[src/rtl/regfile_pkg.sv]
// Shared register-file types and constants for decode, ALU and writeback.
// Latency: n/a (declarations only).
// Backpressure: n/a (declarations only).
package regfile_pkg;

    localparam int REG_ADDR_W = 5;
    localparam int REG_DATA_W = 32;
    localparam int NUM_REGS   = 32;

    typedef logic [REG_ADDR_W-1:0] reg_idx_t;
    typedef logic [REG_DATA_W-1:0] word_t;

    // r0 reads as zero everywhere; r31 is the jal/jalr link target.
    localparam reg_idx_t ZERO_REG = reg_idx_t'(0);
    localparam reg_idx_t LINK_REG = reg_idx_t'(31);

endpackage

[src/rtl/regfile_read_port.sv]
// One combinational read port: storage mux, optional same-cycle write forward, r0 forced to zero.
// Latency: zero cycles (pure combinational).
// Backpressure: none; the output is always valid for the presented index.
module regfile_read_port import regfile_pkg::*; #(
    parameter int DATA_W   = REG_DATA_W,
    parameter int NUM_REGS = 32,
    parameter int ADDR_W   = REG_ADDR_W,
    parameter int BYPASS   = 1
) (
    input  logic [DATA_W-1:0] regs [NUM_REGS],
    input  logic [ADDR_W-1:0] rdIdx,
    input  logic              fwdEn,
    input  logic [ADDR_W-1:0] fwdIdx,
    input  logic [DATA_W-1:0] fwdData,
    output logic [DATA_W-1:0] rdData
);

    // Select stored word, override with the in-flight write when forwarding, then force r0 to zero.
    always_comb begin
        rdData = regs[rdIdx];
        if ((BYPASS != 0) && fwdEn && (fwdIdx == rdIdx)) begin
            rdData = fwdData;
        end
        if (rdIdx == '0) begin
            rdData = '0;
        end
    end

endmodule

[src/rtl/reg_file.sv]
// Integer register file: two combinational operand read ports, one write port, one debug read port.
// Latency: reads zero cycles, writes commit on the next rising edge.
// Backpressure: none; every read and write is accepted every cycle.
module reg_file import regfile_pkg::*; #(
    parameter int DATA_W   = REG_DATA_W,
    parameter int NUM_REGS = 32,
    parameter int ADDR_W   = REG_ADDR_W,
    parameter int BYPASS   = 1
) (
    input  logic              clk,
    input  logic              reset,
    input  logic [ADDR_W-1:0] rA,
    input  logic [ADDR_W-1:0] rB,
    output logic [DATA_W-1:0] busA,
    output logic [DATA_W-1:0] busB,
    input  logic              regWr,
    input  logic [ADDR_W-1:0] rW,
    input  logic [DATA_W-1:0] busW,
    input  logic [ADDR_W-1:0] dbgAddr,
    output logic [DATA_W-1:0] dbgData
);

    logic [DATA_W-1:0] regs [NUM_REGS];
    logic              wrEn;

    // A write is live only outside reset and never targets r0; this also gates forwarding.
    assign wrEn = regWr && !reset && (rW != '0);

    // Reset clears every entry (dropping any write in that cycle); otherwise commit the write.
    // Entry 0 is only ever loaded with zero, so it collapses to a constant.
    always_ff @(posedge clk) begin
        if (reset) begin
            for (int i = 0; i < NUM_REGS; i++) begin
                regs[i] <= '0;
            end
        end else if (wrEn) begin
            regs[rW] <= busW;
        end
    end

    regfile_read_port #(
        .DATA_W  (DATA_W),
        .NUM_REGS(NUM_REGS),
        .ADDR_W  (ADDR_W),
        .BYPASS  (BYPASS)
    ) uPortA (
        .regs   (regs),
        .rdIdx  (rA),
        .fwdEn  (wrEn),
        .fwdIdx (rW),
        .fwdData(busW),
        .rdData (busA)
    );

    regfile_read_port #(
        .DATA_W  (DATA_W),
        .NUM_REGS(NUM_REGS),
        .ADDR_W  (ADDR_W),
        .BYPASS  (BYPASS)
    ) uPortB (
        .regs   (regs),
        .rdIdx  (rB),
        .fwdEn  (wrEn),
        .fwdIdx (rW),
        .fwdData(busW),
        .rdData (busB)
    );

    // Debug view shows committed state only, never the in-flight write.
    always_comb begin
        dbgData = regs[dbgAddr];
        if (dbgAddr == '0) begin
            dbgData = '0;
        end
    end

endmodule

[config.mk]
export PLATFORM = ihp-sg13g2
export DESIGN_NAME = reg_file
export DESIGN_NICKNAME = d
export VERILOG_FILES = /design/src/rtl/regfile_pkg.sv /design/src/rtl/regfile_read_port.sv /design/src/rtl/reg_file.sv
export SDC_FILE = /design/constraint.sdc
export NUM_CORES = 2
export LEC_CHECK = 0
export BUFFER_PORTS_ARGS = -buffer_cell sg13g2_buf_1
export CORE_ASPECT_RATIO = 0.5
export CORE_MARGIN = 20
export CORE_UTILIZATION = 30
export DETAILED_ROUTE_END_ITERATION = 10
export PLACE_DENSITY_LB_ADDON = 0.12
export RECOVER_POWER = 50
export SLEW_MARGIN = 10
export SYNTH_ARGS = -nofsm -noshare
export SYNTH_HDL_FRONTEND = slang
export SYNTH_SLANG_ARGS = --single-unit
[constraint.sdc]
create_clock -name clk -period 1.3 [get_ports clk]
set_input_delay 0.065 -clock clk [delete_from_list [all_inputs] [get_ports clk]]
set_output_delay 0.065 -clock clk [all_outputs]
set_load 0.005 [all_outputs]
**Yosys cells after proc, flatten, opt, wreduce, memory -nomap -nowiden**

Cells that the tools add are included.

- Magnitude comparators: 5
- Equal/unequal tests: 2
- Mux-type cells: 17
- Bitwise operators: 4
- Reduce and logical (&&, ||, !) cells: 10

Operators by type and width:

| cell | number |
|---|---|
| $bwmux 1024 | 1 |
| $bmux 32 s5 | 3 |
| $mux 32 | 12 |
| $demux 32 s5 | 1 |
| $ge 6x6->1 const B | 4 |
| $not 5->6 | 4 |
| $logic_not 5->1 | 3 |
| $eq 5x5->1 | 2 |
| $lt 6x1->1 const B | 1 |
| $logic_and 1x1->1 | 5 |
| $reduce_bool 5->1 | 1 |
| $logic_not 1->1 | 1 |

- Register bits after elaboration: 1,024
- Input bits: 55
- Word-level logic and storage cells: 70

**Longest topological paths before layout**

- Depth after elaboration: 6
- Gate-level depth with buffers: 10

**By module**

Synthesis repeated with hierarchy kept, for this count alone.

- Cells, all modules: 7,063
- Area total of the unflattened synthesis: 124,978.8 sq um

Modules (own cells, without submodules):

| module | times used | cells each | area each (sq um) | sequential area each (sq um) |
|---|---|---|---|---|
| reg_file | 1 | 5,463 | 93,120.9 | 48,596.9 |
| regfile_read_port | 2 | 800 | 15,929.0 | 0.0 |

**Least setup slack after synthesis**

OpenSTA, ideal clock, no wires.

- Kind: input to output
- Start point: input port dbgAddr[0]
- End point: output port dbgData[10]
- Arrival time: 1.018 ns
- Slack: 0.217 ns
- Stages: 6
- Path buffers: 3
- Cells stage by stage: buf_4 -> buf_8 -> buf_2 -> mux4_1 -> mux4_1 -> mux2_1

- Word-level cells in the longest chain between the ends: 5
- Elaborated cells between the ends (all ways): 6

RTL lines:

| item | RTL line | RTL |
|---|---|---|
| from (decl) | reg_file.sv:19 | `input logic [ADDR_W-1:0] dbgAddr,` |
| $not 5->6 (not written as such) | reg_file.sv:71 | `dbgData = regs[dbgAddr];` |
| $bmux 32 s5 | reg_file.sv:71 |  |
| $mux 32 (not written as such) (2 in a row) | reg_file.sv:71 |  |
| $mux 32 (*) | reg_file.sv:72 | `if (dbgAddr == '0) begin` |
| to (decl) | reg_file.sv:20 | `output logic [DATA_W-1:0] dbgData` |

Every way passes the cells marked *; elsewhere a longest branch is shown, timed or not. The select of a mux whose other input is x is not followed.

**Final worst setup path**

- Start point: input port rA[2]
- End point: output port busA[7]

- Word-level cells in the longest chain between the ends: 6
- Elaborated cells between the ends (all ways): 9

RTL lines:

| item | RTL line | RTL |
|---|---|---|
| from (decl) | reg_file.sv:12 | `input logic [ADDR_W-1:0] rA,` |
| $not 5->6 (not written as such) | regfile_read_port.sv:20 | `rdData = regs[rdIdx];` |
| $bmux 32 s5 | regfile_read_port.sv:20 |  |
| $mux 32 (not written as such) (2 in a row) | regfile_read_port.sv:20 |  |
| $mux 32 | regfile_read_port.sv:21 | `if ((BYPASS != 0) && fwdEn && (fwdIdx == rdIdx)) begin` |
| $mux 32 (*) | regfile_read_port.sv:24 | `if (rdIdx == '0) begin` |
| to (decl) | reg_file.sv:14 | `output logic [DATA_W-1:0] busA,` |

Marked as above.

==> impl_metrics.json <==
{
  "grt_pass1_vias": 65500,
  "end_kind": "primary output",
  "drtAntennaViolNets": 0,
  "r2r-start": "regs[800]$_SDFFE_PP0P_",
  "tightest_slew_ns": 0.625,
  "p_comb_share_pct": 11.4,
  "ys_types": 38,
  "timing.final.crit_share_pct": 164,
  "avgSynthCellArea_um2": 16.9,
  "start_util_pct": 30.3,
  "min_period_ns": 2.14,
  "ir_drop_v": 0.0398,
  "rsz0062_at_grt": "yes",
  "synth-xor-area-share_pct": 0.106,
  "antenna_found_initial": 18,
  "htree_levels": 5,
  "vias_per_cell": 6.46,
  "largest_reg_flops": 992,
  "violations": "setup timing",
  "p_switching_w": 0.0157,
  "maxCapViolations": 0,
  "slew_headroom_pct": 75.1,
  "syn-cell-area_um2": 136000,
  "status": "finished, violations left",
  "nWellTaps": 0,
  "dr_wl_metal3_mm": 265,
  "io_buffers": 150,
  "clkTransAtPathRegs_ns": 0.02,
  "clockPowerShare_pct": 37.1,
  "drive_gt1_share_pct": 23.3,
  "p_seq_share_pct": 51.5,
  "layout.cells.most_common": "nand2_1",
  "synth_seq_cells": 992,
  "crit_required_ns": 1.24,
  "fp.dieH_um": 517,
  "r2r_cells": 23,
  "cellPowerDensity_nw_per_um2": 484,
  "wl_metal4_mm": 12.5,
  "synth_top_area_share_pct": 35.6,
  "cts_tree": "built",
  "max_clock_freq_mhz": 468,
  "dp_cells": 9463,
  "power_w": 0.0809,
  "cp.arrival_ns": 2.07,
  "setup.worst_path.start_class": "input pin",
  "yosys_warnings": 1,
  "drv_fanout": 0,
  "clockBufferDepth": 4,
  "netlist_top_cells_area": "dfrbpq_1, mux4_1, nand2_1",
  "nets": 9913,
  "wl_metal2_mm": 230,
  "leakagePower_nw": 18900,
  "r2r-end": "regs[800]$_SDFFE_PP0P_",
  "wirelength_mm": 509,
  "hold_end": "regs[682]$_SDFFE_PP0P_",
  "min-delay-start": "busW[10]",
  "synth_compound_area_share_pct": 8.91,
  "synthMuxAreaShare_pct": 24.8,
  "num_vias": 63700,
  "ios": 151,
  "p_sw_share_pct": 19.4,
  "hold_path_depth": 4,
  "avgRoutedWirePerCell_um": 51.6,
  "drc": 0,
  "grt_pass1_wl_mm": 673,
  "drv_slew": 0,
  "clock_latency_ns": 0.40,
  "seq_area_frac_synth_pct": 35.6,
  "finalHoldViolations": 0,
  "finalSetupViolCount": 1049,
  "drt_iter0_drc": 3728,
  "synth_cells": 8048,
  "place_congestion": 0.493,
  "grt_util_all_layers_pct": 12.3,
  "grt_max_degree": 9,
  "path_class": "input pin to primary output",
  "final_cell_mix": "nand2_1, buf_1, a21oi_1, tiehi, mux2_1",
  "drt_pre_antenna_iters": 5,
  "core_um2": 450000,
  "cts_made_buffers": 165,
  "clock-skew-final_ns": 0,
  "crit_fanout": 8,
  "stdcell_count": 9862,
  "rrSetupSlack_ns": -0.64,
  "syn2layout_area_growth_pct": 22.4,
  "reg.largest.list": "regs x992",
  "die_w_um": 994,
  "setup_ws_ns": -0.837,
  "fp-row-count": 125,
  "p_int_w": 0.0652,
  "clock-sinks": 992,
  "synth-simple-area-share_pct": 15.3,
  "synth_comb_area_leader": "multiplexers",
  "yosys.area.top_type": "dfrbpq_1",
  "dp_hpwl_mm": 407,
  "die_area_um2": 513000,
  "overflow": 0,
  "regMostFlops": "regs",
  "highest_layer": "Metal5",
  "hp-class": "input pin to register",
  "cts_root_buf": "buf_16"
}
-- synthesized netlist by cell type (all sizes together) --
cell and n:
nand2 2094, buf 1849, a21oi 1024, dfrbpq 992, mux2 662, mux4 571
o21ai 129, nand3 124, nor2 119, nand2b 63, a221oi 62, inv 59
a22oi 54, or2 50, nand4 48, nor3 35, and4 25, nor2b 24
nor4 21, a21o 16, xor2 10, and2 6, or4 5, nand3b 4
or3 1, tiehi 1
-- worst max-delay path: stages --
cell	delay (ns)
buf_2	0.08
buf_8	0.09
buf_16	0.08
buf_16	0.08
buf_16	0.08
buf_4	0.10
mux2_1	0.14
mux4_1	0.19
nand2b_1	0.09
nand4_1	0.52
buf_4	0.21
o21ai_1	0.18
buf_2	0.13
-- worst max-delay path by stage --
stage,startpoint,to,slack [ns],cells after the start
global placement,rA[2],busA[7],-0.98,13
finish,rA[2],busA[7],-0.84,13
CTS,regs[711]$_SDFFE_PP0P_,busA[7],-1.02,7
global route,regs[711]$_SDFFE_PP0P_,busA[7],-1.11,7
floorplan,dbgAddr[0],dbgData[10],0.22,6
detailed placement,rA[2],busA[7],-0.96,13
-- power by group through the flow --
stage                     registers [W]  logic, W  clock network, W
after floorplan                  0.0419   0.00516                 0
after global placement           0.0419   0.00880                 0
after detailed placement         0.0419   0.00878                 0
after CTS                        0.0416   0.00910            0.0299
after global routing             0.0416   0.00963            0.0312
final                            0.0416   0.00919            0.0300
-- routing by layer --
metal	vias up	track usage (%)
Metal5	-	0.124
Metal2	31300	25.4
Metal1	30900	-
Metal3	1454	23.5
Metal4	56	0.248
-- repair_timing --
action / CTS / global route
endpoints found under the hold margin: 210 / 0
hold buffers: 27 / 0
setup buffers: 155 / 76
setup endpoints to repair: 96 / 151
pin swaps: 172 / 105
resized for setup: 744 / 184
-- logic make-up after synthesis --
kind of cell           after synthesis
flip-flops                         992
AND/OR/NAND/NOR                   2619
AO/OA/AOI/OAI                     1285
XOR/XNOR                            10
other                                1
multiplexers                      1233
buffers and inverters             1908
-- metrics by stage --
step	TNS [ns]	hold slack [ns]	util (%)	worst slack, ns	cell area, µm²
after floorplan	0	0.270	-	0.217	144000
after global placement	-344.80	0.299	34.4	-0.982	155000
after detailed placement	-346.82	0.305	34.4	-0.956	155000
after CTS	-47.74	0.00431	37.0	-1.02	167000
after global routing	-192.64	0.0259	37.1	-1.11	167000
final	-216.30	0.154	37.1	-0.837	167000
-- layout make-up --
cell class                 instances  area (µm²)
multi-input combinational       5147       67500
clock buffer                     169        7670
sequential                       992       49300
inverter                          59         339
antenna                            2        10.9
tie                              992        7200
timing repair buffer            2501       34900
fill                           28300      283000
(Power assumes the default switching activity.)
